File: config.mk
export PLATFORM = asap7
export DESIGN_NAME = alarm_ring_sequencer
export DESIGN_NICKNAME = d
export VERILOG_FILES = /design/src/rtl/alarm_ring_sequencer.sv
export SDC_FILE = /design/constraint.sdc
export NUM_CORES = 1
export LEC_CHECK = 0
export ABC_AREA = 1
export BUFFER_PORTS_ARGS = -buffer_cell BUFx2_ASAP7_75t_R
export CAP_MARGIN = 20
export CELL_PAD_IN_SITES_DETAIL_PLACEMENT = 1
export CELL_PAD_IN_SITES_GLOBAL_PLACEMENT = 1
export CORE_MARGIN = 1
export CORE_UTILIZATION = 48
export CORNER = BC
export CTS_CLUSTER_SIZE = 14
export DETAILED_ROUTE_END_ITERATION = 6
export PLACE_DENSITY = 0.81
export SYNTH_ARGS = -nofsm -noshare
export SYNTH_HDL_FRONTEND = slang
export SYNTH_SLANG_ARGS = --single-unit
File: constraint.sdc
# times in ps, capacitances in fF
create_clock -name clk_1k -period 260 [get_ports clk_1k]
set_clock_uncertainty 15 [all_clocks]
set_input_delay 52 -clock clk_1k [delete_from_list [all_inputs] [get_ports clk_1k]]
set_output_delay 52 -clock clk_1k [all_outputs]
set_load 1 [all_outputs]
File: src/rtl/alarm_ring_sequencer.sv
// Alarm ring sequencer: beeps the buzzer on a fixed on/off cadence after a ring
// request, handles stop and limited snooze, and auto-stops an unattended ring.
module alarm_ring_sequencer #(
  parameter int BEEP_ON_MS     = 200,
  parameter int BEEP_OFF_MS    = 300,
  parameter int RING_TIMEOUT_S = 60,
  parameter int SNOOZE_S       = 300,
  parameter int MAX_SNOOZE     = 3
) (
  input  logic       clk_1k,
  input  logic       rst,
  input  logic       tick_1hz,
  input  logic       ring_req,
  input  logic       btn_stop,
  input  logic       btn_snooze,
  output logic       buzzer,
  output logic       ring_active,
  output logic       snoozing,
  output logic [8:0] snooze_left,
  output logic [1:0] snooze_count,
  output logic       ring_done,
  output logic       timed_out
);

  typedef enum logic [1:0] {
    IDLE     = 2'd0,
    RING_ON  = 2'd1,
    RING_OFF = 2'd2,
    SNOOZE   = 2'd3
  } state_t;

  localparam logic [9:0] ON_LAST    = 10'(BEEP_ON_MS - 1);
  localparam logic [9:0] OFF_LAST   = 10'(BEEP_OFF_MS - 1);
  localparam logic [6:0] RING_LAST  = 7'(RING_TIMEOUT_S - 1);
  localparam logic [8:0] SNOOZE_LEN = 9'(SNOOZE_S);
  localparam logic [1:0] SNOOZE_MAX = 2'(MAX_SNOOZE);

  state_t     state, state_d;
  logic [9:0] beep_cnt, beep_cnt_d;
  logic [6:0] ring_sec, ring_sec_d;
  logic [8:0] snooze_left_d;
  logic [1:0] snooze_count_d;
  logic       buzzer_d, ring_active_d, snoozing_d, ring_done_d, timed_out_d;

  logic       ringing, stop_ev, snooze_ev, timeout_ev, wake_ev;
  logic [9:0] phase_last;

  // Event decode, already filtered by state so priority below stays simple.
  always_comb begin
    ringing    = (state == RING_ON) || (state == RING_OFF);
    stop_ev    = btn_stop && (state != IDLE);
    snooze_ev  = btn_snooze && ringing && (snooze_count < SNOOZE_MAX);
    timeout_ev = ringing && tick_1hz && (ring_sec == RING_LAST);
    wake_ev    = (state == SNOOZE) && tick_1hz && (snooze_left == 9'd1);
    phase_last = (state == RING_ON) ? ON_LAST : OFF_LAST;
  end

  always_ff @(posedge clk_1k or posedge rst) begin
    if (rst) begin
      state        <= IDLE;
      beep_cnt     <= '0;
      ring_sec     <= '0;
      snooze_left  <= '0;
      snooze_count <= '0;
      buzzer       <= 1'b0;
      ring_active  <= 1'b0;
      snoozing     <= 1'b0;
      ring_done    <= 1'b0;
      timed_out    <= 1'b0;
    end else begin
      state        <= state_d;
      beep_cnt     <= beep_cnt_d;
      ring_sec     <= ring_sec_d;
      snooze_left  <= snooze_left_d;
      snooze_count <= snooze_count_d;
      buzzer       <= buzzer_d;
      ring_active  <= ring_active_d;
      snoozing     <= snoozing_d;
      ring_done    <= ring_done_d;
      timed_out    <= timed_out_d;
    end
  end

  // Next state and counters; order of the if-chain encodes event priority.
  always_comb begin
    state_d        = state;
    beep_cnt_d     = beep_cnt;
    ring_sec_d     = ring_sec;
    snooze_left_d  = snooze_left;
    snooze_count_d = snooze_count;
    case (state)
      IDLE: begin
        if (ring_req) begin
          state_d        = RING_ON;
          beep_cnt_d     = '0;
          ring_sec_d     = '0;
          snooze_count_d = '0;
        end
      end
      RING_ON, RING_OFF: begin
        if (stop_ev) begin
          state_d        = IDLE;
          beep_cnt_d     = '0;
          ring_sec_d     = '0;
          snooze_count_d = '0;
        end else if (snooze_ev) begin
          state_d        = SNOOZE;
          beep_cnt_d     = '0;
          ring_sec_d     = '0;
          snooze_left_d  = SNOOZE_LEN;
          snooze_count_d = snooze_count + 2'd1;
        end else if (timeout_ev) begin
          state_d    = IDLE;
          beep_cnt_d = '0;
          ring_sec_d = '0;
        end else begin
          if (tick_1hz) ring_sec_d = ring_sec + 7'd1;
          if (beep_cnt == phase_last) begin
            beep_cnt_d = '0;
            state_d    = (state == RING_ON) ? RING_OFF : RING_ON;
          end else begin
            beep_cnt_d = beep_cnt + 10'd1;
          end
        end
      end
      SNOOZE: begin
        if (stop_ev) begin
          state_d        = IDLE;
          snooze_left_d  = '0;
          snooze_count_d = '0;
        end else if (wake_ev) begin
          state_d       = RING_ON;
          snooze_left_d = '0;
          beep_cnt_d    = '0;
          ring_sec_d    = '0;
        end else if (tick_1hz) begin
          snooze_left_d = snooze_left - 9'd1;
        end
      end
      default: state_d = IDLE;
    endcase
  end

  // Output values are derived from the next state so they register in step with it.
  always_comb begin
    buzzer_d      = (state_d == RING_ON);
    ring_active_d = (state_d == RING_ON) || (state_d == RING_OFF);
    snoozing_d    = (state_d == SNOOZE);
    ring_done_d   = stop_ev || (timeout_ev && !snooze_ev);
    timed_out_d   = timed_out;
    if (state == IDLE && ring_req) timed_out_d = 1'b0;
    else if (timeout_ev && !stop_ev && !snooze_ev) timed_out_d = 1'b1;
  end

endmodule

==> results of run 1 <==
[cells by family after synthesis]
logic type             share of synthesized area (%)
AND/OR/NAND/NOR                                 23.1
AO/OA/AOI/OAI                                   21.7
buffers and inverters                           8.97
flip-flops                                      37.4
XOR/XNOR                                        8.64
other                                          0.123
[per-layer routing]
layer,wire length (µm),up-vias
M5,13,0
M7,0,-
M3,317,77
M2,247,1310
M6,0,0
M1,-,912
M4,31,19
[worst reg2reg max path: stages (launching register included)]
cell and delay [ps]:
DFFASRHQNx1_ASAP7_75t_R 58, AND2x2_ASAP7_75t_R 24, AND2x2_ASAP7_75t_R 17, INVx1_ASAP7_75t_R 14, OAI21x1_ASAP7_75t_R 14, NAND2x1_ASAP7_75t_R 30
INVx2_ASAP7_75t_R 28, OA21x2_ASAP7_75t_R 24, NOR2x2_ASAP7_75t_R 7
[state kept, by name, summed over array words and instances (netlist names)]
name,count
beep_cnt,10
buzzer,1
ring_active,1
ring_done,1
ring_sec,7
snooze_count,2
snooze_left,9
snoozing,1
state,2
timed_out,1
[stage by stage]
stage | instance area [µm²] | util (%) | cells
after global routing | 40.5 | 56.8 | 384
after floorplan | 36.9 | - | 296
after global placement | 39.8 | 55.7 | 377
after detailed placement | 39.8 | 55.7 | 377
final | 40.5 | 56.8 | 384
after CTS | 40.5 | 56.8 | 384
[area by class of cell]
cell class	instances	area, µm²
Clock buffer	7	0.773
Fill cell	540	30.9
Inverter	46	2.07
Multi-Input combinational cell	171	19.0
Sequential cell	35	13.3
Tap cell	62	1.81
Tie cell	35	1.53
Timing Repair Buffer	28	2.14
[cell usage in the layout (no fill, tap or decap), types with 2 or more instances in the layout]
master and n:
INVx1_ASAP7_75t_R 43, DFFASRHQNx1_ASAP7_75t_R 35, TIEHIx1_ASAP7_75t_R 35, OAI21x1_ASAP7_75t_R 28, NAND2x1_ASAP7_75t_R 28, BUFx2_ASAP7_75t_R 26
NOR2x1_ASAP7_75t_R 18, AND2x2_ASAP7_75t_R 15, XOR2x2_ASAP7_75t_R 14, AO21x1_ASAP7_75t_R 11, OA21x2_ASAP7_75t_R 10, AND3x1_ASAP7_75t_R 8
OAI22x1_ASAP7_75t_R 8, AOI21x1_ASAP7_75t_R 7, BUFx3_ASAP7_75t_R 7, NAND3x1_ASAP7_75t_R 5, XNOR2x2_ASAP7_75t_R 4, NOR2x2_ASAP7_75t_R 3
INVx2_ASAP7_75t_R 2, AND4x1_ASAP7_75t_R 2
[how the worst max path moves through the flow]
stage	cells past startpoint	from	endpoint	slack [ps]
floorplan	9	snooze_left[4]	beep_cnt[1]	20
global placement	9	ring_sec[0]	beep_cnt[1]	25
detailed placement	9	ring_sec[0]	beep_cnt[1]	23
CTS	8	snooze_left[6]	beep_cnt[1]	20
global route	9	ring_sec[0]	beep_cnt[1]	12
finish	8	snooze_left[6]	beep_cnt[1]	20
[power groups by stage]
| stage | Clock (mW) | Sequential (mW) | Combinational, mW |
|---|---|---|---|
| floorplan | 0 | 0.246 | 0.457 |
| global placement | 0 | 0.251 | 0.493 |
| detailed placement | 0 | 0.252 | 0.497 |
| CTS | 0.139 | 0.247 | 0.499 |
| global route | 0.145 | 0.249 | 0.521 |
| finish | 0.138 | 0.246 | 0.495 |
==> qor.log, run 1 <==
INFO  synthesis      synth-async-reset-ratio=100%
INFO  floorplanning  fp.dieArea=112µm²
INFO  synthesis      synth-seq-cells=35
INFO  synthesis      synthesis.yosys.warnings=1
INFO  clocking       clock_tree.htree_level_count=2
INFO  setup_path     setup.worst_path.start_class=flip-flop
INFO  synthesis      post-synth-top-area-cell=DFFASRHQNx1_ASAP7_75t_R
INFO  final_layout   n_antenna_cell=0
INFO  routing        drt-initial-drc-count=42
INFO  global_route   groute.layer.m3.usage=15.1%
INFO  clocking       insertion_delay_of_the_later_clocked_pin_in_the_worst_skew_pair=39ps
INFO  setup_path     cp_common_cell=AND2x2_ASAP7_75t_R
INFO  place          gp_congestion=0.546
INFO  synthesis      post_synth_inst_count=262
INFO  clocking       buffer_type_at_the_clock_tree_root=BUFx2_ASAP7_75t_R
INFO  setup_path     critical_path_arrival=252ps
INFO  routing        first_pass_iters=2
INFO  setup_path     worst_ep_required_time=272ps
INFO  sta            final_hold_viols=0
INFO  setup_path     setup.worst_path.class=reg2reg
INFO  floorplanning  fp.dieW=10.6µm
INFO  routing        route.detailed.vias_per_inst=6.04
INFO  power          leakage=20.8nW
INFO  synthesis      synth_most_common_cell=INVx1_ASAP7_75t_R
INFO  synthesis      netlist.area_leader.share=37.4%
INFO  setup_path     r2r.worst_path.cells=8
INFO  routing        routed_wire_length_per_instance=1.59µm
INFO  sta            setup_viol=0
INFO  floorplanning  io_pins=22
INFO  sta            total_negative_setup_slack=0ps
INFO  sta            rsz0062_at_grt=false
INFO  setup_path     crit_fanout=9
INFO  floorplanning  die_h=10.6µm
INFO  clocking       cts-root-to-sink-buffers=2
INFO  synthesis      syn-cell-area=35.4µm²
INFO  global_route   grt_pass1_wl=1030µm
INFO  synthesis      netlist_top_cells_area=DFFASRHQNx1_ASAP7_75t_R (37%), OAI21x1_ASAP7_75t_R (9.2%), NAND2x1_ASAP7_75t_R (6.9%)
INFO  setup_path     startpoint_of_the_most_critical_register_to_register_path=snooze_left[6]
INFO  global_route   groute.layer.m2.usage=15.7%
INFO  clocking       holdBufCountCts=0
INFO  power          power.total=880µW
INFO  setup_path     crit_slowest_cell=DFFASRHQNx1_ASAP7_75t_R
INFO  routing        final_antenna_net_count=0
INFO  floorplanning  core_area=71.4µm²
INFO  place          hpwlAfterDp=480µm
INFO  routing        postRouteWirelength=609µm
INFO  place          dp_slack=22.6ps
INFO  status         run_status=complete, no violations
INFO  sta            final.setup.worst_slack=19.6ps
INFO  setup_path     r2r_setup_slack=20ps
INFO  power          total_switching_power=398µW
INFO  synthesis      synth_flop_cell=DFFASRHQNx1_ASAP7_75t_R
INFO  clocking       post_cts_resized=0
INFO  power          power.density=21700mW/mm²
INFO  power          p_seq_share=28.0%
INFO  clocking       post-cts-setup-buffers=0
INFO  final_layout   post_route_cells_drive_above_1_share=28.0%
INFO  setup_path     regToRegEndpoint=beep_cnt[1]
INFO  final_layout   num-nets-final=328
INFO  power          p_int=482µW
INFO  global_route   gr-usage-all-layers=7.10%
INFO  setup_path     endpoint_kind=flip-flop
INFO  power          power.share.switching=45.2%
INFO  sta            maxSlewHeadroom=72.8%
INFO  floorplanning  initial_utilization=49.6%
INFO  min_path       min-delay-path-class=in2async
INFO  sta            whs=18.8ps
INFO  sta            worstMarginPinSlew=87.0ps
INFO  synthesis      synthesis.area_per_instance=0.135µm²
INFO  clocking       clkTransAtPathRegs=25ps
INFO  setup_path     critical_path.cell_chain=AND2x2 > AND2x2 > INVx1 > OAI21x1 > NAND2x1 > INVx2 > OA21x2 > NOR2x2
INFO  floorplanning  placementRows=31
INFO  clocking       cts_made_buffers=5
INFO  global_route   grt_start_max_net_pins=36
INFO  setup_path     critPathMaxStageDelay=58ps
INFO  global_route   gr-total-overflow=0
INFO  synthesis      cell_variety_after_synth=33
INFO  sta            period_minus_slack=240ps
INFO  job            max_cap_violations=0
INFO  routing        route.detailed.drc=0
INFO  global_route   grt_use_m4=2.18%
INFO  global_route   grt.busiest_layer=M2
INFO  power          vdd_drop_max=4230µV
INFO  clocking       clock-sinks=35
INFO  power          comb_power_share=56.3%
INFO  sta            finalMaxSlewViolations=0
INFO  power          power.clock.fraction=15.7%
INFO  sta            max_clock_freq=4160MHz
INFO  final_layout   synthToLayoutAreaGrowth=14.4%
INFO  synthesis      yosys-top-cells-count=INVx1_ASAP7_75t_R (43), DFFASRHQNx1_ASAP7_75t_R (35), NAND2x1_ASAP7_75t_R (28), OAI21x1_ASAP7_75t_R (28), NOR2x1_ASAP7_75t_R (18)
INFO  setup_path     critical-path-top-delay-family=simple AND/OR/NAND/NOR gates
INFO  global_route   vias_in_the_first_global_route=2287
INFO  sta            fin_crit_sh=92.5%
INFO  place          place.port_buffers=21
INFO  routing        vias=2318
INFO  setup_path     path_buf_inv=2
INFO  clocking       tritoncts_clock_tree=done
INFO  synthesis      yosysSeqAreaShare=37.4%
No activity file was read; power rests on OpenSTA's default activity.
==> run 2: changes to the inputs <==
Settings changed: CELL_PAD_IN_SITES_DETAIL_PLACEMENT 1 to 0.
==> run 2 against run 1 <==
Global-route usage fell by 0.70 points. Sequential power barely moved. Design area fell by 0.83%. Routed wire length fell by 11%. Final cell count fell by 0.26%. Clock-buffer cell count fell by 1. Clock power fell by 33%. Setup slack got worse by 1.2 ps. Core utilization fell by 0.47 points. First-iteration DRC count fell by 45%. Critical endpoint unchanged. Largest cell class unchanged.
==> qor.log, run 2 (same netlist as run 1, synthesis figures left out) <==
INFO  sta            maxSlewHeadroom=74.9%
INFO  min_path       min-delay-path-class=in2async
INFO  setup_path     startpoint_of_the_most_critical_register_to_register_path=ring_sec[0]
INFO  place          gp_congestion=0.546
INFO  power          vdd_drop_max=3920µV
INFO  clocking       clock-sinks=35
INFO  setup_path     critical-path-top-delay-family=simple AND/OR/NAND/NOR gates
INFO  clocking       post-cts-setup-buffers=0
INFO  final_layout   instances_no_fill=383
INFO  clocking       clkTransAtPathRegs=22ps
INFO  setup_path     regToRegEndpoint=beep_cnt[1]
INFO  routing        drt-initial-drc-count=23
INFO  final_layout   final_common_cell=INVx1_ASAP7_75t_R
INFO  setup_path     cp_common_cell=NOR2x2_ASAP7_75t_R
INFO  setup_path     setup.worst_path.class=reg2reg
INFO  place          hpwlAfterDp=429µm
INFO  global_route   gr-usage-all-layers=6.40%
INFO  final_layout   largest_reg_flops=10
INFO  sta            final_hold_viols=0
INFO  setup_path     endpoint_kind=flip-flop
INFO  final_layout   num-nets-final=328
INFO  routing        route.detailed.vias_per_inst=5.83
INFO  routing        vias=2231
INFO  setup_path     r2r_setup_slack=18ps
INFO  routing        postRouteWirelength=543µm
INFO  routing        routed_wire_length_per_instance=1.42µm
INFO  global_route   grt_start_max_net_pins=36
INFO  floorplanning  io_pins=22
INFO  clocking       holdBufCountCts=0
INFO  final_layout   n_fill_cell=400
INFO  sta            period_minus_slack=242ps
INFO  status         run_status=complete, no violations
INFO  final_layout   synthToLayoutAreaGrowth=13.5%
INFO  final_layout   n_antenna_cell=0
INFO  final_layout   post_route_cells_drive_above_1_share=27.7%
INFO  clocking       post_cts_resized=0
INFO  power          leakage=20.4nW
INFO  global_route   grt_pass1_wl=933µm
INFO  sta            fin_crit_sh=92.9%
INFO  floorplanning  fp.dieArea=112µm²
INFO  setup_path     crit_fanout=10
INFO  global_route   gr-total-overflow=0
INFO  sta            worstMarginPinSlew=80.3ps
INFO  job            max_cap_violations=0
INFO  place          place.port_buffers=21
INFO  setup_path     r2r.worst_path.cells=9
INFO  setup_path     critPathMaxStageDelay=54ps
INFO  sta            finalMaxSlewViolations=0
INFO  routing        first_pass_iters=2
INFO  setup_path     critical_path_arrival=254ps
INFO  clocking       cts_made_buffers=5
INFO  setup_path     setup.worst_path.start_class=flip-flop
INFO  floorplanning  initial_utilization=49.6%
INFO  setup_path     worst_ep_required_time=272ps
INFO  clocking       clock_tree.htree_level_count=2
INFO  setup_path     path_buf_inv=0
INFO  sta            rsz0062_at_grt=false
INFO  floorplanning  die_h=10.6µm
INFO  final_layout   mostFrequentLayoutCells=INVx1_ASAP7_75t_R (43), DFFASRHQNx1_ASAP7_75t_R (35), TIEHIx1_ASAP7_75t_R (35)
INFO  setup_path     crit_slowest_cell=DFFASRHQNx1_ASAP7_75t_R
INFO  clocking       buffer_type_at_the_clock_tree_root=BUFx2_ASAP7_75t_R
INFO  global_route   vias_in_the_first_global_route=2124
INFO  sta            max_clock_freq=4140MHz
INFO  clocking       cts-root-to-sink-buffers=2
INFO  setup_path     crit_cells=9
INFO  clocking       tritoncts_clock_tree=done
INFO  routing        route.detailed.drc=0
INFO  place          place.detailed.instances=377
INFO  floorplanning  fp.dieW=10.6µm
INFO  floorplanning  core_area=71.4µm²
INFO  sta            setup_viol=0
INFO  final_layout   registers.top_by_ff_count=beep_cnt
INFO  power          power.total=831µW
INFO  final_layout   biggest_regs=beep_cnt x10, snooze_left x9, ring_sec x7
INFO  setup_path     critical_path.cell_chain=NOR2x1 > AND2x2 > NAND2x1 > NOR2x2 > NOR2x2 > AND2x4 > NAND2x2 > OA21x2 > NOR2x2
INFO  floorplanning  placementRows=31
INFO  power          power.density=20700mW/mm²
INFO  routing        final_antenna_net_count=0
INFO  sta            total_negative_setup_slack=0ps
INFO  clocking       insertion_delay_of_the_later_clocked_pin_in_the_worst_skew_pair=38ps
## run 2: cell count changes in the layout (fill, tap and decap cells not counted)
cell,previous run,this run
BUFx8_ASAP7_75t_R,1,0
BUFx2_ASAP7_75t_R,26,27
BUFx12_ASAP7_75t_R,1,0
## run 2: worst max path at each step
stage / start / to / slack, ps
2_1_floorplan: snooze_left[4] / beep_cnt[1] / 20
3_3_place_gp: ring_sec[0] / beep_cnt[1] / 25
3_5_place_dp: ring_sec[0] / beep_cnt[1] / 21
4_1_cts: ring_sec[0] / beep_cnt[1] / 20
5_1_grt: ring_sec[0] / beep_cnt[1] / 13
6_report: ring_sec[0] / beep_cnt[1] / 18
## run 2: metrics by stage
stage	cell area [µm²]	hold WS (ps)	util [%]	setup WS (ps)
floorplan	36.9	23.2	-	20.3
global placement	39.8	24.6	55.7	25.1
detailed placement	39.8	25.4	55.7	20.6
CTS	40.2	23.8	56.3	19.5
global route	40.2	22.4	56.3	12.7
finish	40.2	22.7	56.3	18.4
## run 2: metal layers
| layer | global-route usage (%) | wire length [µm] | vias to the layer above |
|---|---|---|---|
| M1 | - | - | 911 |
| M2 | 14.1 | 224 | 1208 |
| M3 | 13.2 | 266 | 91 |
| M4 | 2.18 | 37 | 19 |
| M5 | 1.62 | 14 | 2 |
| M6 | 0 | 0 | 0 |
| M7 | 0 | 0 | - |
## run 2: worst register-to-register path: cells and delay by family, from the launching register on
kind,cells,stage delay (ps)
AND/OR/NAND/NOR,8,136
AO/OA/AOI/OAI,1,27
flip-flops,1,54
## run 2: final cells by class
cell class              instances  area (µm²)  share of cell area (%)
clock buffers                   6       0.437                    1.09
inverters                      46        2.07                    5.15
multi-input cells             171        19.0                    47.1
flip-flops and latches         35        13.3                    33.0
well taps                      62        1.81                    4.50
tie cells                      35        1.53                    3.81
repair buffers                 28        2.14                    5.33
## run 2: report_power, final
group / switching [mW] / internal (mW) / total (mW)
Combinational: 0.283 / 0.209 / 0.492
Clock: 0.0620 / 0.0310 / 0.0930
Sequential: 0.0425 / 0.204 / 0.246
Total: 0.387 / 0.444 / 0.831
